===== src/rtl/stepper_move_sequencer.sv =====
// Trapezoidal-profile stepper move sequencer: accepts one move command, drives
// direction then a ramped train of step pulses, and reports completion or abort.
module stepper_move_sequencer #(
    parameter logic [15:0] START_PERIOD = 16'd50000,
    parameter logic [15:0] MIN_PERIOD   = 16'd2,
    parameter logic [15:0] ACCEL_DELTA  = 16'd500,
    parameter logic [7:0]  DIR_SETUP    = 8'd50
) (
    input  logic        clock,
    input  logic        reset_n,
    input  logic        cmd_valid,
    output logic        cmd_ready,
    input  logic [15:0] cmd_steps,
    input  logic        cmd_dir,
    input  logic [15:0] cmd_period,
    input  logic        abort,
    output logic        step_enable,
    output logic        direction,
    output logic        busy,
    output logic        done,
    output logic        aborted,
    output logic [15:0] steps_done
);

    typedef enum logic [2:0] {
        S_IDLE, S_SETUP, S_ACCEL, S_CRUISE, S_DECEL, S_FINISH
    } state_t;

    state_t      r_state, w_state_nxt;
    logic [15:0] r_timer, w_timer_nxt;
    logic [15:0] r_cur, w_cur_nxt;
    logic [15:0] r_target, w_target_nxt;
    logic [15:0] r_remaining, w_remaining_nxt;
    logic [15:0] r_ramp_steps, w_ramp_steps_nxt;
    logic [15:0] r_steps_done, w_steps_done_nxt;
    logic        r_direction, w_direction_nxt;
    logic        r_aborted, w_aborted_nxt;

    logic        w_moving;
    logic        w_tick;
    logic        w_pulse;
    logic [15:0] w_rem_dec;
    logic [15:0] w_cur_up;
    logic [15:0] w_cur_down;
    logic [15:0] w_setup_last;

    function automatic logic [15:0] f_clamp_period(input logic [15:0] p);
        return (p < MIN_PERIOD) ? MIN_PERIOD : p;
    endfunction

    // Slow down: min(cur + delta, START_PERIOD), computed wide so it cannot wrap.
    function automatic logic [15:0] f_ramp_up(input logic [15:0] cur);
        logic [16:0] sum;
        sum = {1'b0, cur} + {1'b0, ACCEL_DELTA};
        return (sum > {1'b0, START_PERIOD}) ? START_PERIOD : sum[15:0];
    endfunction

    // Speed up: max(cur - delta, floor), without borrowing below zero.
    function automatic logic [15:0] f_ramp_down(input logic [15:0] cur,
                                               input logic [15:0] floor_p);
        logic [16:0] lim;
        lim = {1'b0, floor_p} + {1'b0, ACCEL_DELTA};
        return ({1'b0, cur} <= lim) ? floor_p : (cur - ACCEL_DELTA);
    endfunction

    assign w_moving     = (r_state == S_ACCEL) || (r_state == S_CRUISE) || (r_state == S_DECEL);
    assign w_tick       = w_moving && (r_timer == r_cur - 16'd1);
    assign w_pulse      = w_tick && !abort;
    assign w_rem_dec    = r_remaining - 16'd1;
    assign w_cur_up     = f_ramp_up(r_cur);
    assign w_cur_down   = f_ramp_down(r_cur, r_target);
    assign w_setup_last = {8'd0, DIR_SETUP} - 16'd1;

    always_ff @(posedge clock) begin
        if (!reset_n) begin
            r_state      <= S_IDLE;
            r_timer      <= '0;
            r_direction  <= 1'b0;
            r_aborted    <= 1'b0;
            r_steps_done <= '0;
        end else begin
            r_state      <= w_state_nxt;
            r_timer      <= w_timer_nxt;
            r_direction  <= w_direction_nxt;
            r_aborted    <= w_aborted_nxt;
            r_steps_done <= w_steps_done_nxt;
        end
    end

    // Profile datapath needs no reset: it is always reloaded on acceptance.
    always_ff @(posedge clock) begin
        r_cur        <= w_cur_nxt;
        r_target     <= w_target_nxt;
        r_remaining  <= w_remaining_nxt;
        r_ramp_steps <= w_ramp_steps_nxt;
    end

    always_comb begin
        w_state_nxt      = r_state;
        w_timer_nxt      = r_timer;
        w_cur_nxt        = r_cur;
        w_target_nxt     = r_target;
        w_remaining_nxt  = r_remaining;
        w_ramp_steps_nxt = r_ramp_steps;
        w_steps_done_nxt = r_steps_done;
        w_direction_nxt  = r_direction;
        w_aborted_nxt    = r_aborted;

        case (r_state)
            S_IDLE: begin
                if (cmd_valid) begin
                    w_state_nxt      = (cmd_steps == 16'd0) ? S_FINISH : S_SETUP;
                    w_remaining_nxt  = cmd_steps;
                    w_direction_nxt  = cmd_dir;
                    w_target_nxt     = f_clamp_period(cmd_period);
                    w_steps_done_nxt = '0;
                    w_ramp_steps_nxt = '0;
                    w_aborted_nxt    = 1'b0;
                    w_timer_nxt      = '0;
                end
            end
            S_SETUP: begin
                if (abort) begin
                    w_state_nxt   = S_FINISH;
                    w_aborted_nxt = 1'b1;
                end else if (r_timer == w_setup_last) begin
                    w_timer_nxt = '0;
                    if (r_target < START_PERIOD) begin
                        w_cur_nxt   = START_PERIOD;
                        w_state_nxt = S_ACCEL;
                    end else begin
                        w_cur_nxt   = r_target;
                        w_state_nxt = S_CRUISE;
                    end
                end else begin
                    w_timer_nxt = r_timer + 16'd1;
                end
            end
            S_ACCEL, S_CRUISE, S_DECEL: begin
                if (abort) begin
                    w_state_nxt   = S_FINISH;
                    w_aborted_nxt = 1'b1;
                end else if (w_tick) begin
                    w_timer_nxt      = '0;
                    w_remaining_nxt  = w_rem_dec;
                    w_steps_done_nxt = r_steps_done + 16'd1;
                    // Begin decelerating once the steps left fit the ramp already climbed.
                    if (w_rem_dec == 16'd0) begin
                        w_state_nxt = S_FINISH;
                    end else if ((r_state != S_DECEL) && (r_ramp_steps != 16'd0) &&
                                 (w_rem_dec <= r_ramp_steps)) begin
                        w_state_nxt = S_DECEL;
                        w_cur_nxt   = w_cur_up;
                    end else if (r_state == S_ACCEL) begin
                        w_cur_nxt        = w_cur_down;
                        w_ramp_steps_nxt = r_ramp_steps + 16'd1;
                        if (w_cur_down == r_target) begin
                            w_state_nxt = S_CRUISE;
                        end
                    end else if (r_state == S_DECEL) begin
                        w_cur_nxt = w_cur_up;
                    end
                end else begin
                    w_timer_nxt = r_timer + 16'd1;
                end
            end
            S_FINISH: begin
                w_state_nxt = S_IDLE;
            end
            default: begin
                w_state_nxt = S_IDLE;
            end
        endcase
    end

    always_comb begin
        cmd_ready   = (r_state == S_IDLE);
        busy        = (r_state != S_IDLE);
        done        = (r_state == S_FINISH);
        step_enable = w_pulse;
        direction   = r_direction;
        aborted     = r_aborted;
        steps_done  = r_steps_done;
    end

endmodule


===== config.mk =====
export PLATFORM = ihp-sg13g2
export DESIGN_NAME = stepper_move_sequencer
export DESIGN_NICKNAME = d
export VERILOG_FILES = /design/src/rtl/stepper_move_sequencer.sv
export SDC_FILE = /design/constraint.sdc
export NUM_CORES = 1
export LEC_CHECK = 0
export BUFFER_PORTS_ARGS = -buffer_cell sg13g2_buf_2
export CAP_MARGIN = 0
export CORE_MARGIN = 17
export CORE_UTILIZATION = 56
export DETAILED_ROUTE_END_ITERATION = 12
export PLACE_DENSITY_LB_ADDON = 0.12
export SETUP_SLACK_MARGIN = 0.5
export SLEW_MARGIN = 40
export SYNTH_ARGS = -nofsm -noshare
export SYNTH_HDL_FRONTEND = slang
export SYNTH_SLANG_ARGS = --single-unit

===== constraint.sdc =====
create_clock -name clock -period 3 [get_ports clock]
set_input_delay 0.6 -clock clock [delete_from_list [all_inputs] [get_ports clock]]
set_output_delay 0.6 -clock clock [all_outputs]
set_load 0.02 [all_outputs]

===== ihp-sg13g2_excerpts/config.mk =====
# Some lines of ihp-sg13g2/config.mk
# A value set with ?= is a default, which the design's own settings replace.
export DONT_USE_CELLS += \
sg13g2_lgcp_1 \
sg13g2_sighold \
sg13g2_slgcp_1 \
sg13g2_dfrbp_2
export IO_PLACER_V ?= Metal2
export IO_PLACER_H ?= Metal3
export CORE_MARGIN ?= 17.5
export PLACE_DENSITY ?= 0.65
export MIN_ROUTING_LAYER    ?= Metal2
export MAX_ROUTING_LAYER    ?= Metal5

===== ihp-sg13g2_excerpts/tech.lef =====
# Some lines of ihp-sg13g2/lef/sg13g2_tech.lef
LAYER Metal2
  TYPE ROUTING ;
  DIRECTION VERTICAL ;
  PITCH 0.48 ;
  WIDTH 0.20 ;
END Metal2
LAYER Metal3
  TYPE ROUTING ;
  DIRECTION HORIZONTAL ;
  PITCH 0.42 ;
  WIDTH 0.20 ;
END Metal3
LAYER Metal4
  TYPE ROUTING ;
  DIRECTION VERTICAL ;
  PITCH 0.48 ;
  WIDTH 0.20 ;
END Metal4
LAYER Metal5
  TYPE ROUTING ;
  DIRECTION HORIZONTAL ;
  PITCH 0.42 ;
  WIDTH 0.20 ;
END Metal5
# Some lines of ihp-sg13g2/lef/sg13g2_stdcell.lef
SITE CoreSite
  CLASS CORE ;
  SIZE 0.48 BY 3.78 ;
END CoreSite

===== ihp-sg13g2_excerpts/setRC.tcl =====
# Some lines of ihp-sg13g2/setRC.tcl
# kohm/um and pF/um, for estimates until the routed wires are extracted.
set_layer_rc -layer Metal2 -resistance 2.53519E-03 -capacitance 1.69121E-04
set_layer_rc -layer Metal3 -resistance 1.54329E-03 -capacitance 1.82832E-04
set_layer_rc -layer Metal4 -resistance 6.31424E-04 -capacitance 1.66454E-04
set_layer_rc -layer Metal5 -resistance 6.84051E-04 -capacitance 8.57431E-05
set_wire_rc -signal -resistance 2.07259E-03 -capacitance 1.73072E-04
set_wire_rc -clock -resistance 2.48603E-03 -capacitance 1.44812E-04

===== ihp-sg13g2_excerpts/cells.lib =====
/* Excerpt of the cell library that the flow read, with its values unchanged. It holds, for a
   selection of cell families, the type with the most total area after synthesis (run 1). It also
   covers part of the worst setup path after layout (run 1). Delay tables are given for some arcs of
   that path, cut to the rows and columns near its slews and loads. The other tables are samples,
   cut to their first index points. Everything else is left out. */
/* ihp-sg13g2/lib/sg13g2_stdcell_typ_1p20V_25C.lib */
library (sg13g2_stdcell_typ_1p20V_25C) {
  delay_model : table_lookup;
  capacitive_load_unit (1,pf);
  leakage_power_unit : "1pW";
  time_unit : "1ns";
  voltage_unit : "1V";
  nom_temperature : 25;
  nom_voltage : 1.2;
  operating_conditions (sg13g2_stdcell_typ_1p20V_25C) {
    process : 1;
    temperature : 25;
    voltage : 1.2;
  }
  lu_table_template (TIMING_DELAY_7x7ds1) {
    variable_1 : input_net_transition;
    variable_2 : total_output_net_capacitance;
  }
  power_lut_template (passive_POWER_7x1ds1) {
    variable_1 : input_transition_time;
  }
  cell (sg13g2_and4_2) {
    area : 16.3296;
    pin (X) {
      direction : "output";
      function : "(A*B*C*D)";
      timing () {
        related_pin : "A";
        timing_sense : positive_unate;
        timing_type : combinational;
        cell_rise (TIMING_DELAY_7x7ds1) {
          index_1 ("0.0186, 0.0966, 0.174, 0.3294");
          index_2 ("0.001, 0.0468, 0.078, 0.1296");
          values ( \
            "0.14227, 0.241777, 0.28901, 0.363027", \
            "0.174226, 0.273951, 0.321487, 0.395438", \
            "0.202519, 0.303009, 0.350588, 0.424863", \
            "0.246947, 0.350296, 0.398105, 0.472495" \
          );
        }
      }
    }
    pin (A) {
      direction : "input";
      capacitance : 0.00237367;
      rise_capacitance : 0.00236495;
      fall_capacitance : 0.0023824;
    }
    pin (B) {
      direction : "input";
      capacitance : 0.00249258;
      rise_capacitance : 0.00253172;
      fall_capacitance : 0.00245345;
    }
    pin (C) {
      direction : "input";
      capacitance : 0.00249039;
      rise_capacitance : 0.00253879;
      fall_capacitance : 0.00244199;
    }
    pin (D) {
      direction : "input";
      capacitance : 0.0024971;
      rise_capacitance : 0.00255491;
      fall_capacitance : 0.00243929;
    }
  }
  cell (sg13g2_buf_8) {
    area : 23.5872;
    pin (X) {
      direction : "output";
      function : "A";
      timing () {
        related_pin : "A";
        timing_sense : positive_unate;
        timing_type : combinational;
        cell_rise (TIMING_DELAY_7x7ds1) {
          index_1 ("0.0966, 0.174, 0.3294");
          index_2 ("0.001, 0.1872");
          values ( \
            "0.0936785, 0.167695", \
            "0.118276, 0.194256", \
            "0.153844, 0.234287" \
          );
        }
      }
    }
    pin (A) {
      direction : "input";
      capacitance : 0.00856578;
      rise_capacitance : 0.00870885;
      fall_capacitance : 0.00842272;
    }
  }
  cell (sg13g2_dfrbpq_1) {
    area : 48.9888;
    cell_leakage_power : 510.516;
    pin (Q) {
      direction : "output";
      function : "IQ";
    }
    pin (CLK) {
      direction : "input";
      capacitance : 0.00276968;
      rise_capacitance : 0.00296935;
      fall_capacitance : 0.00253673;
      internal_power () {
        rise_power (passive_POWER_7x1ds1) {
          index_1 ("0.0186, 0.0966, 0.174");
          values ( \
            "0.0110468, 0.0106605, 0.0106869" \
          );
        }
      }
    }
    pin (D) {
      direction : "input";
      capacitance : 0.00141962;
      rise_capacitance : 0.00140953;
      fall_capacitance : 0.00142972;
    }
    pin (RESET_B) {
      direction : "input";
      capacitance : 0.00508666;
      rise_capacitance : 0.00509659;
      fall_capacitance : 0.00507838;
    }
    ff (IQ,IQN) {
      clear : "RESET_B'";
      clocked_on : "CLK";
      next_state : "D";
    }
  }
  cell (sg13g2_dfrbpq_2) {
    area : 50.8032;
    pin (Q) {
      direction : "output";
      function : "IQ";
      timing () {
        related_pin : "CLK";
        timing_sense : non_unate;
        timing_type : rising_edge;
        cell_fall (TIMING_DELAY_7x7ds1) {
          index_1 ("0.0186, 0.0966, 0.174");
          index_2 ("0.001, 0.0468");
          values ( \
            "0.166796, 0.229169", \
            "0.204373, 0.266674", \
            "0.229688, 0.291984" \
          );
        }
      }
    }
    pin (CLK) {
      direction : "input";
      capacitance : 0.00277906;
      rise_capacitance : 0.00297907;
      fall_capacitance : 0.00254571;
    }
    pin (D) {
      direction : "input";
      capacitance : 0.00142328;
      rise_capacitance : 0.00141333;
      fall_capacitance : 0.00143324;
    }
    pin (RESET_B) {
      direction : "input";
      capacitance : 0.00513072;
      rise_capacitance : 0.00514108;
      fall_capacitance : 0.00512209;
    }
    ff (IQ,IQN) {
      clear : "RESET_B'";
      clocked_on : "CLK";
      next_state : "D";
    }
  }
  cell (sg13g2_nor2_1) {
    area : 7.2576;
    cell_leakage_power : 82.9235;
    pin (Y) {
      direction : "output";
      function : "!(A+B)";
    }
    pin (A) {
      direction : "input";
      capacitance : 0.00304068;
      rise_capacitance : 0.00301218;
      fall_capacitance : 0.00306918;
    }
    pin (B) {
      direction : "input";
      capacitance : 0.00291906;
      rise_capacitance : 0.00299277;
      fall_capacitance : 0.00284534;
    }
  }
  cell (sg13g2_nor4_2) {
    area : 21.7728;
    pin (Y) {
      direction : "output";
      function : "!(A+B+C+D)";
      timing () {
        related_pin : "B";
        timing_sense : negative_unate;
        timing_type : combinational;
        cell_rise (TIMING_DELAY_7x7ds1) {
          index_1 ("0.0186, 0.0966");
          index_2 ("0.001, 0.0468");
          values ( \
            "0.106402, 0.381209", \
            "0.131772, 0.407908" \
          );
        }
      }
    }
    pin (A) {
      direction : "input";
      capacitance : 0.00575888;
      rise_capacitance : 0.00569235;
      fall_capacitance : 0.0058254;
    }
    pin (B) {
      direction : "input";
      capacitance : 0.00571716;
      rise_capacitance : 0.00569981;
      fall_capacitance : 0.0057345;
    }
    pin (C) {
      direction : "input";
      capacitance : 0.00567206;
      rise_capacitance : 0.00570015;
      fall_capacitance : 0.00564397;
    }
    pin (D) {
      direction : "input";
      capacitance : 0.00553397;
      rise_capacitance : 0.00571868;
      fall_capacitance : 0.00534926;
    }
  }
  cell (sg13g2_o21ai_1) {
    area : 9.072;
    cell_leakage_power : 126.64;
    pin (Y) {
      direction : "output";
      function : "!((A1+A2)*B1)";
      timing () {
        related_pin : "A1";
        timing_sense : negative_unate;
        timing_type : combinational;
        cell_fall (TIMING_DELAY_7x7ds1) {
          index_1 ("0.0186, 0.0966, 0.174");
          index_2 ("0.001, 0.0234");
          values ( \
            "0.0463427, 0.141384", \
            "0.0732122, 0.176555", \
            "0.089886, 0.206298" \
          );
        }
      }
    }
    pin (A1) {
      direction : "input";
      capacitance : 0.00337155;
      rise_capacitance : 0.00346418;
      fall_capacitance : 0.00327892;
    }
    pin (A2) {
      direction : "input";
      capacitance : 0.0033406;
      rise_capacitance : 0.00352754;
      fall_capacitance : 0.00315366;
    }
    pin (B1) {
      direction : "input";
      capacitance : 0.00320963;
      rise_capacitance : 0.00329962;
      fall_capacitance : 0.00311964;
    }
  }
  cell (sg13g2_or4_1) {
    area : 14.5152;
    pin (X) {
      direction : "output";
      function : "(A+B+C+D)";
      timing () {
        related_pin : "A";
        timing_sense : positive_unate;
        timing_type : combinational;
        cell_fall (TIMING_DELAY_7x7ds1) {
          index_1 ("0.0186, 0.0966");
          index_2 ("0.0234, 0.039");
          values ( \
            "0.273292, 0.314355", \
            "0.299456, 0.341238" \
          );
        }
      }
    }
    pin (A) {
      direction : "input";
      capacitance : 0.00258785;
      rise_capacitance : 0.00260102;
      fall_capacitance : 0.00257468;
    }
    pin (B) {
      direction : "input";
      capacitance : 0.00249715;
      rise_capacitance : 0.00253225;
      fall_capacitance : 0.00246206;
    }
    pin (C) {
      direction : "input";
      capacitance : 0.00246439;
      rise_capacitance : 0.00251537;
      fall_capacitance : 0.00241342;
    }
    pin (D) {
      direction : "input";
      capacitance : 0.00238229;
      rise_capacitance : 0.00248657;
      fall_capacitance : 0.00227801;
    }
  }
}

-- The excerpt's cells in the synthesized netlist (run 1)
- instances and area (cell type ; number ; area (um^2)):
    dfrbpq_1 ; 101 ; 4947.9
    o21ai_1 ; 110 ; 997.9
    nor2_1 ; 110 ; 798.3
    or4_1 ; 10 ; 145.2
    nor4_2 ; 5 ; 108.9
    types not in the excerpt (27) ; 849 ; 8423.3
    total ; 1185 ; 15421.4

-- Slew, load and delay along the final worst setup path (run 1)
Loads are pin plus wire capacitance. Wire resistance can move a delay away from a plain table lookup.
- path type: register to output
- launch clock arrival: 0.2994 ns
- arc by arc (cell type ; pins ; edge in and out ; input wire delay (ns) ; input transition (ns) ; output load (pF) ; cell delay (ns)):
    dfrbpq_2 ; CLK to Q ; rise to fall ; 0.0000 ; 0.0302 ; 0.0261 ; 0.2064
    or4_1 ; A to X ; fall to fall ; 0.0002 ; 0.0524 ; 0.0246 ; 0.2876
    buf_1 ; A to X ; fall to fall ; 0.0003 ; 0.1075 ; 0.0072 ; 0.1041
    o21ai_1 ; A2 to Y ; fall to rise ; 0.0000 ; 0.0338 ; 0.0094 ; 0.1240
    o21ai_1 ; A1 to Y ; rise to fall ; 0.0001 ; 0.1252 ; 0.0062 ; 0.1044
    or4_1 ; D to X ; fall to fall ; 0.0000 ; 0.0643 ; 0.0077 ; 0.1817
    nor4_2 ; B to Y ; fall to rise ; 0.0001 ; 0.0550 ; 0.0050 ; 0.1424
    and4_2 ; A to X ; rise to rise ; 0.0000 ; 0.1126 ; 0.0476 ; 0.2798
    buf_8 ; A to X ; rise to rise ; 0.0032 ; 0.1254 ; 0.0236 ; 0.1118
- arrival: 1.8459 ns
- data required time: 2.4000 ns
- path slack: 0.5541 ns

==> metrics.md, run 1 <==
| Metric | Value |
|---|---|
| Post-synthesis compound-gate area fraction | 17.4% |
| Hold buffer count at CTS | 0 |
| Hold Violations, Final | 0 |
| Synth area leader | dfrbpq_1 |
| DRT antenna net count | 0 |
| Placed cells | 1313 |
| Inserted Diodes | 0 |
| Final worst slack | 0.554 ns |
| Fin. max-slew vios | 0 |
| Main combinational cell family by area after synthesis | simple AND/OR/NAND/NOR gates |
| Synth unique cells | 32 |
| Tightest Pin Transition | 0.396 ns |
| Fin cells | 1390 |
| Post-DP HPWL | 25.2 mm |
| Initial Util | 57.3% |
| Clock sink total | 101 |
| Die area | 0.0400 mm^2 |
| Fin crit share | 81.5% |
| CTS Buffer Depth | 2 |
| Failing checks | max-fanout violations |
| Worst-Skew Late Latency | 0.31 ns |
| Final critical-path required period | 2.45 ns |
| Width of the die | 200 um |
| Post-synth top cells | nor2_1, o21ai_1, buf_1 |
| DP Worst Slack | 0.218 ns |
| Footprint of the multi-input gates | 0.00933 mm^2 |
| Final setup viols | 0 |
| Grt ovf | 0 |
| Mapped cell area | 0.0154 mm^2 |
| Multiplexer share of the synthesized area | 4.24% |
| Tapcell Cnt | 0 |
| Avg Vias per Cell | 6.37 |
| Syn avg cell area | 13.0 um^2 |
| DRC | 0 |
| # IOs | 59 |
| Share of layout cells above drive strength 1 | 10.0% |
| Setup crit end kind | primary output |
| Simple-Gate Fraction of Synth Area | 31.6% |
| Register area | 0.00496 mm^2 |
| Post-DP Area | 0.0164 mm^2 |
| Final WL | 32.7 mm |
| Via count | 8848 |
| Startpoint Class | flop |
| Final Cell Area | 0.0179 mm^2 |
| Gp weighted congestion | 0.545 |
| RSZ-0062 raised after global routing | true |
| Vias in the first global route | 8374 |
| Num CTS Buffers | 17 |
| Crit Path Category | reg -> out |
| Area contributors post-synth | dfrbpq_1, o21ai_1, nor2_1, buf_1, nand2_1 |
| Setup TNS | 0 ns |
| Total GRT Usage | 10.9% |
| WL per Instance | 23.5 um |
| Dominant synthesized flop cell | dfrbpq_1 |
| MaxCap Viol Count | 0 |
| Status | finished, violations left |
| Initial antenna violation count | 0 |
| Post-layout net count | 1418 |
| Pwr dens | 377 mW/mm^2 |
| Worst rel slew slack | 84.2% |
| CTS tree | done |
| Cells after synthesis | 1185 |
| Drt first pass iters | 5 |
| Arr. time, crit path | 1.85 ns |
| Core area | 0.0269 mm^2 |
| Yosys reg bits | 101 |
| Hold WC Path Type | reg -> reg |
| Flop2flop setup slack | 0.57 ns |
| Area delta synth->final | 16.1% |
| Leak | 640 nW |
| Required time of the critical path | 2.40 ns |
| CP Max Fanout | 6 |
| Post-synthesis xor/xnor area fraction | 6.21% |
| Max IR drop VDD | 15.8 mV |
| Port Buffers | 58 |
| Standard-cell rows | 43 |
| Yosys top cell area share | 32.1% |
| H-tree Lvls | 4 |
| CTS root buf | buf_8 |
| Max Fclk | 409 MHz |
| Clk slew on worst S/H paths | 0.03 ns |
| Largest net degree at the start of global routing | 17 |
| First-pass GRT wire length | 52.1 mm |
| Worst Clk Skew | 0.00989 ns |
| Synth Warn # | 1 |
| Iter 0 DRT Violations | 663 |
| Fill count | 1465 |
| Max-fanout violation count | 1 |
| Register area share after synthesis | 32.1% |
| Chip height | 200 um |
## sequential cells by signal, summed over array words and instances, names as in the netlist, 3 cells and up
signal	cells
r_cur	16
r_ramp_steps	16
r_remaining	16
r_state	3
r_target	16
r_timer	16
steps_done	16
## placed cells by master, fill, tap and decap left out, drive strengths merged
cell / count
a21o: 35
a21oi: 62
a221oi: 27
a22oi: 26
and2: 41
and3: 13
and4: 10
buf: 217
dfrbpq: 101
inv: 76
mux2: 36
nand2: 98
nand2b: 36
nand3: 53
nand3b: 11
nand4: 28
nor2: 111
nor2b: 23
nor3: 37
nor4: 43
o21ai: 110
or2: 9
or3: 10
or4: 10
tiehi: 101
xnor2: 42
xor2: 24
## routing by layer
layer	share of wire (%)	routed length (um)	track usage, %
Metal4	6.0	1960	0.211
Metal5	0.037	12	0
Metal3	40	13000	15.6
Metal2	54	17800	29.5
## what timing repair did
item                                    4_1_cts  5_1_grt
setup buffers                                16       33
endpoints found under the setup margin       33       53
resized for setup                            13       45
pin swaps                                     9       30
## power breakdown
part / internal [mW] / total (mW) / switching, mW
Sequential: 2.25 / 2.50 / 0.251
Combinational: 1.25 / 3.00 / 1.75
Clock: 0.811 / 1.25 / 0.438
Total: 4.31 / 6.75 / 2.43
## cell type report
cell class | count | share of cell area (%)
repair buffers | 200 | 9.54
tie cells | 101 | 4.10
flip-flops and latches | 101 | 27.7
clock inverters | 11 | 0.335
inverters | 65 | 1.98
multi-input cells | 895 | 52.1
clock buffers | 17 | 4.19
## worst max-delay path, cell delays in order (launching register included)
cell,delay [ns]
dfrbpq_2,0.21
or4_1,0.29
buf_1,0.10
o21ai_1,0.12
o21ai_1,0.10
or4_1,0.18
nor4_2,0.14
and4_2,0.28
buf_8,0.11
## cells by family after synthesis
logic type      Yosys count
simple gates            533
compound gates          260
buf+inv                 188
flops                   101
xor+xnor                 66
mux                      36
other cells               1
## path summary, 6_finish.rpt
kind         startpoint               end  cells after the start
max            r_cur[2]       step_enable                      8
min          r_timer[0]        r_timer[0]                      2
max reg2reg    r_cur[2]  r_ramp_steps[14]                     14
min reg2reg  r_timer[0]        r_timer[0]                      2
## through the flow
step / hold slack (ns) / power, mW / util, %
floorplan: 0.285 / 4.63 / -
global placement: 0.293 / 5.23 / 61.0
detailed placement: 0.301 / 5.27 / 61.0
CTS: 0.311 / 6.58 / 64.7
global route: 0.334 / 7.16 / 66.5
finish: 0.313 / 6.75 / 66.5
Power figures use the tool's default switching activity.
==> run 2, diff against run 1 <==
clock period = 2.4 ns   (was 3 ns; I/O delays follow)
==> run 2 against run 1 <==
Total power rose by 33%; flip-flop and latch count stayed put; largest cell class unchanged; critical endpoint is now r_cur[1]; critical path depth grew 7; count of clock-buffer cells in the layout stayed put; sequential power increased by 24%; the flow still finishes with violations (max-fanout violations); routed wire length up 4.0%; die area stayed put; sequential share of layout area down 2.0 points; combinational power is 44% higher; via count increased by 3.7%; first-iteration DRC count is 18% higher; worst setup slack lost 0.45 ns.
==> metrics.md, run 2 (synthesis gave the netlist of run 1 again) <==
| Metric | Value |
|---|---|
| Critical path buffers and inverters | 4 (+2) |
| Die area | 0.0400 mm^2 (unchanged) |
| Area delta synth->final | 24.9% |
| Status | finished, violations left |
| Crit Path Category | reg -> reg |
| Final WL | 34.0 mm (+4.0%) |
| Worst Clk Skew | 0.00320 ns (-0.00670 ns) |
| Fin crit share | 95.8% |
| Startpoint Class | flop |
| Share of layout cells above drive strength 1 | 15.3% (+5.3 points) |
| CP Max Fanout | 6 (unchanged) |
| Standard-cell rows | 43 (unchanged) |
| Fin. max-slew vios | 0 (unchanged) |
| Hold Violations, Final | 0 (unchanged) |
| Max-fanout violation count | 1 (unchanged) |
| WL per Instance | 23.1 um (-1.9%) |
| Initial antenna violation count | 0 (unchanged) |
| Num CTS Buffers | 17 (unchanged) |
| Final critical-path required period | 2.30 ns |
| Avg Vias per Cell | 6.23 (-2.2%) |
| Leak | 590 nW (-7.8%) |
| Max IR drop VDD | 21.2 mV (+34%) |
| Crit path max-delay cell type | a21o_2 |
| Largest net degree at the start of global routing | 17 (unchanged) |
| Max Fclk | 435 MHz |
| Final worst slack | 0.0997 ns (-0.454 ns) |
| Drt first pass iters | 5 (unchanged) |
| Iter 0 DRT Violations | 782 (+18%) |
| Top delay family on crit path | simple AND/OR/NAND/NOR gates |
| Final setup viols | 0 (unchanged) |
| Commonest non-fill, non-tap cell in the layout | buf_1 |
| Final Cell Area | 0.0193 mm^2 (+7.6%) |
| Vias in the first global route | 8692 (+3.8%) |
| CTS tree | done |
| DRC | 0 (unchanged) |
| Flop2flop setup slack | 0.1 ns (-0.47 ns) |
| Hold WS | 0.299 ns (-0.0134 ns) |
| Setup crit end kind | flop |
| Gp weighted congestion | 0.538 (-1.4%) |
| DP Worst Slack | 0.0503 ns (-0.168 ns) |
| Most frequent cells in the layout | buf_1, o21ai_1, tiehi, dfrbpq_1 |
| Post-DP Area | 0.0168 mm^2 (+2.2%) |
| MaxCap Viol Count | 0 (unchanged) |
| Core area | 0.0269 mm^2 (unchanged) |
| Post-layout net count | 1502 (+5.9%) |
| DRT antenna net count | 0 (unchanged) |
| Failing checks | max-fanout violations |
| Port Buffers | 58 (unchanged) |
| Clk slew on worst S/H paths | 0.03 ns (about the same) |
| CTS root buf | buf_8 |
| Tightest Pin Transition | 0.389 ns (-0.00684 ns) |
| Via count | 9176 (+3.7%) |
| Inserted Diodes | 0 (unchanged) |
| Width of the die | 200 um (unchanged) |
| First-pass GRT wire length | 54.2 mm (+4.0%) |
| RSZ-0062 raised after global routing | true |
| Grt ovf | 0 (unchanged) |
| Initial Util | 57.3% (unchanged) |
| # IOs | 59 (unchanged) |
| Worst path most repeated cell | buf_2 |
| Largest stage delay, worst path | 0.23 ns (-0.06 ns) |
| H-tree Lvls | 4 (unchanged) |
| Total GRT Usage | 11.4% (+0.48 points) |
| Worst-Skew Late Latency | 0.30 ns (about the same) |
| Worst rel slew slack | 84.5% (+0.27 points) |
| Chip height | 200 um (unchanged) |
| Required time of the critical path | 2.59 ns (+0.19 ns) |
| Tapcell Cnt | 0 (unchanged) |
| Pwr dens | 466 mW/mm^2 (+24%) |
| Cell breakdown of the critical path | buf_2 -> or4_1 -> buf_1 -> nor2_2 -> xnor2_1 -> a22oi_1 -> nand2b_1 -> a221oi_1 -> or4_1 -> buf_2 -> nand2_2 -> a21o_2 -> buf_2 -> nor3_2 -> a21o_1 |
| CTS Buffer Depth | 2 (unchanged) |
| Arr. time, crit path | 2.49 ns (+0.64 ns) |
| Clock sink total | 101 (unchanged) |
| Post-DP HPWL | 25.4 mm (+0.53%) |
| Hold WC Path Type | reg -> reg |
==> run 2: cell count changes in the layout (fill, tap and decap cells not counted), moves of 8 or more <==
cell	before	now
a21oi_2	1	15
a21oi_1	61	47
nor2_1	108	91
buf_1	117	158
nand2_2	0	8
nor2_2	3	20
buf_2	72	91
buf_8	6	27
nand2_1	98	90
==> run 2: worst paths after layout <==
| check | startpoint | to | depth (start not counted) |
|---|---|---|---|
| setup / recovery | r_remaining[2] | r_cur[1] | 15 |
| hold / removal | direction | direction | 2 |
| setup reg to reg | r_remaining[2] | r_cur[1] | 15 |
| hold reg to reg | direction | direction | 2 |
==> run 2: power by group <==
group / switching (mW) / internal, mW / total (mW)
clock: 0.532 / 1.01 / 1.54
combinational: 2.38 / 1.93 / 4.31
sequential: 0.300 / 2.81 / 3.11
==> run 2: per-layer routing <==
layer | vias up | wire length [um] | share of wire (%) | track usage (%)
Metal5 | - | 73 | 0.21 | 0
Metal4 | 12 | 2600 | 7.6 | 0.723
Metal3 | 414 | 13100 | 38 | 15.9
Metal2 | 4084 | 18300 | 54 | 30.8
Metal1 | 4666 | - | - | -
==> run 2: cell type report <==
type                            instances  area, um^2
Clock inverter                         11        59.9
Sequential cell                       101        4960
Multi-Input combinational cell        895        9530
Inverter                               65         361
Fill cell                            1336        7660
Timing Repair Buffer                  284        2870
Clock buffer                           17         749
Tie cell                              101         733
==> run 2: metrics by stage <==
step	utilization [%]	TNS [ns]	power [mW]	instances
2_1_floorplan	-	0	5.81	1285
3_3_place_gp	62.3	0	6.67	1351
5_1_grt	71.5	-0.137	9.51	1474
4_1_cts	70.0	0	8.74	1451
6_report	71.5	0	8.97	1474
3_5_place_dp	62.3	0	6.72	1351
==> run 2: worst min-delay path: stages (launching register included) <==
cell and delay [ns]:
dfrbpq_1 0.17, nand2_1 0.03, a21oi_1 0.05
==> run 2: repair_timing <==
item,4_1_cts,5_1_grt
setup buffers,72,23
hold buffers,0,0
setup endpoints to repair,84,84
resized for setup,128,39
pin swaps,75,37
==> run 3, diff against run 2 <==
--- a/config.mk
+++ b/config.mk
@@ -9,3 +9,3 @@
 export CAP_MARGIN = 0
-export CORE_MARGIN = 17
+export CORE_MARGIN = 20
 export CORE_UTILIZATION = 56
==> constraint.sdc (replaced) <==
create_clock -name clock -period 2.4 [get_ports clock]
set_input_delay 0.24 -clock clock [delete_from_list [all_inputs] [get_ports clock]]
set_output_delay 0.24 -clock clock [all_outputs]
set_load 0.02 [all_outputs]
==> run 3 against run 2 <==
The flow still finishes with violations (max-fanout violations); critical endpoint is now r_cur[15]; register-to-register slack worse by 0.04 ns; critical path type unchanged; first-iteration DRC count is 12% lower; core utilization up 2.0 points; largest power group unchanged; via count up 2.4%; cell area up 2.8%; total power rose by 2.9%.
==> metrics.md, run 3 (synthesis gave the netlist of run 1 again) <==
| Metric | Value |
|---|---|
| Status | finished, violations left |
| Via count | 9396 (+2.4%) |
| Post-DP HPWL | 25.6 mm (+0.79%) |
| Port Buffers | 58 (unchanged) |
| Commonest non-fill, non-tap cell in the layout | buf_1 |
| Hold buffer count at CTS | 0 (unchanged) |
| DRC | 0 (unchanged) |
| Cell breakdown of the critical path | or4_1 -> nor4_2 -> buf_1 -> nand3_1 -> nand4_1 -> nand4_1 -> buf_1 -> buf_1 -> buf_1 -> nor2b_1 -> o21ai_1 -> nand2b_2 -> a21oi_2 -> buf_8 -> buf_16 -> o21ai_1 -> a22oi_1 |
| First-pass GRT wire length | 56.3 mm (+3.9%) |
| Flop2flop setup slack | 0.06 ns (-0.04 ns) |
| Vias in the first global route | 8923 (+2.7%) |
| WL Metal3 | 13.4 mm (+2.5%) |
| WL Metal2 | 19.6 mm (+7.4%) |
| Footprint of the multi-input gates | 0.00959 mm^2 (+0.67%) |
| Standard-cell rows | 43 (unchanged) |
| WL per Instance | 24.2 um (+5.1%) |
| Fin crit share | 97.3% (+1.5 points) |
| Total GRT Usage | 11.2% (-0.20 points) |
| CTS tree | done |
| Clk slew on worst S/H paths | 0.03 ns (about the same) |
| Pwr dens | 466 mW/mm^2 (about the same) |
| Worst-Skew Late Latency | 0.30 ns (about the same) |
| Max-fanout violation count | 1 (unchanged) |
| Arr. time, crit path | 2.50 ns (about the same) |
| Final setup viols | 0 (unchanged) |
| Chip height | 206 um (+3.0%) |
| DP Worst Slack | 0.0126 ns (-0.0377 ns) |
| Finished Core Util | 73.6% (+2.0 points) |
| Fin. max-slew vios | 0 (unchanged) |
| Hold Violations, Final | 0 (unchanged) |
| # IOs | 59 (unchanged) |
| MaxCap Viol Count | 0 (unchanged) |
| Grt Metal4 use | 0.689% (-0.034 points) |
| Drt first pass iters | 6 (+1) |
| RSZ-0062 raised after global routing | true |
| Setup crit end kind | flop |
| Inserted Diodes | 0 (unchanged) |
| Final critical-path required period | 2.34 ns (+0.0354 ns) |
| Initial antenna violation count | 0 (unchanged) |
| Fill count | 1254 (-6.1%) |
| R2R depth | 17 (+2) |
| Tapcell Cnt | 0 (unchanged) |
| Metal2 Use GR | 31.1% (+0.25 points) |
| Gp weighted congestion | 0.531 (-1.2%) |
| Hold Crit Depth | 3 (+1) |
| Metal4 Wirelength | 3.04 mm (+17%) |
| Leak | 581 nW (-1.6%) |
| Post-layout net count | 1518 (+1.1%) |
| Num CTS Buffers | 17 (unchanged) |
| CTS Buffer Depth | 2 (unchanged) |
| Register area | 0.00496 mm^2 (about the same) |
| Largest stage delay, worst path | 0.26 ns (+0.03 ns) |
| RR Startpoint | r_cur[0] |
| Crit Path Category | reg -> reg |
| Clock sink total | 101 (unchanged) |
| Worst rel slew slack | 83.2% (-1.2 points) |
| Area delta synth->final | 28.4% |
| Most frequent cells in the layout | buf_1, o21ai_1, tiehi, buf_2, dfrbpq_1 |
| Final worst slack | 0.0643 ns (-0.0354 ns) |
| Startpoint Class | flop |
| DRT antenna net count | 0 (unchanged) |
| Failing checks | max-fanout violations |
| Worst Clk Skew | 0.00565 ns (+0.00245 ns) |
| Power Total | 9.23 mW (+2.9%) |
| Reg-to-Reg End | r_cur[15] |
| Worst path most repeated cell | buf_1 |
| Max Fclk | 428 MHz (-1.5%) |
| Avg Vias per Cell | 6.31 (+1.3%) |
| Endpoint, Worst Hold | r_target[7] |
| Width of the die | 206 um (+3.0%) |
| Die area | 0.0424 mm^2 (+6.1%) |
| Worst Hold Launch | cmd_period[7] |
| Largest net degree at the start of global routing | 17 (unchanged) |
| Tightest Pin Transition | 0.420 ns (+0.0312 ns) |
| CP Max Fanout | 7 (+1) |
| Core area | 0.0269 mm^2 (unchanged) |
| CTS root buf | buf_8 |
| Required time of the critical path | 2.56 ns (-0.03 ns) |
| Crit path max-delay cell type | or4_1 |
| Final WL | 36.1 mm (+6.2%) |
| GR Util Metal3 | 15.1% (-0.73 points) |
| Max IR drop VDD | 9.29 mV (-56%) |
| Grt ovf | 0 (unchanged) |
| H-tree Lvls | 4 (unchanged) |
| Iter 0 DRT Violations | 690 (-12%) |
| Share of layout cells above drive strength 1 | 17.0% (+1.8 points) |
| Hold WC Path Type | in -> reg |
| Initial Util | 57.3% (unchanged) |
| Grt peak-use layer | Metal2 |
[run 3: worst max-delay path by stage]
| stage | slack (ns) | depth (start not counted) | to | startpoint |
|---|---|---|---|---|
| after global routing | -0.07 | 17 | r_remaining[4] | r_cur[0] |
| after CTS | 0.20 | 14 | r_ramp_steps[14] | r_remaining[0] |
| after floorplan | 0.16 | 13 | r_ramp_steps[14] | r_remaining[5] |
| after detailed placement | 0.01 | 12 | r_ramp_steps[14] | r_remaining[0] |
| final | 0.06 | 17 | r_cur[15] | r_cur[0] |
| after global placement | 0.05 | 12 | r_ramp_steps[14] | r_remaining[2] |
[run 3: worst max-delay path, delay by kind of cell, from the launching register on]
kind            cells  cell delay (ns)
buf+inv             6             0.55
simple gates        7             1.11
flops               1             0.18
compound gates      4             0.34
[run 3: stage by stage]
step                      TNS, ns  hold slack, ns  std cells  cell area [um^2]
after floorplan                 0           0.285       1285             16200
after global placement          0           0.289       1350             16800
after detailed placement        0           0.296       1350             16800
after CTS                       0          0.0842       1467             19300
after global routing       -0.772          0.0744       1490             19800
final                           0           0.103       1490             19800
[run 3: cell type report]
type                            instances  area share [%]
Timing Repair Buffer                  300            16.9
Multi-Input combinational cell        895            48.4
Tie cell                              101            3.70
Sequential cell                       101            25.1
Inverter                               65            1.80
Clock inverter                         11           0.302
Clock buffer                           17            3.78
[run 3: routing by layer]
layer   part of all wire (%)  vias up
Metal5                  0.17        -
Metal4                   8.4       10
Metal3                    37      472
Metal2                    54     4220
Metal1                     -     4694
[run 3: what timing repair did]
item,4_1_cts,5_1_grt
setup buffers,89,23
resized for setup,171,45
pin swaps,93,33
endpoints found under the setup margin,84,84
[run 3: power by group]
part / total, mW / internal (mW) / switching [mW]
clock: 1.55 / 1.01 / 0.538
sequential: 3.11 / 2.82 / 0.294
combinational: 4.57 / 2.07 / 2.50
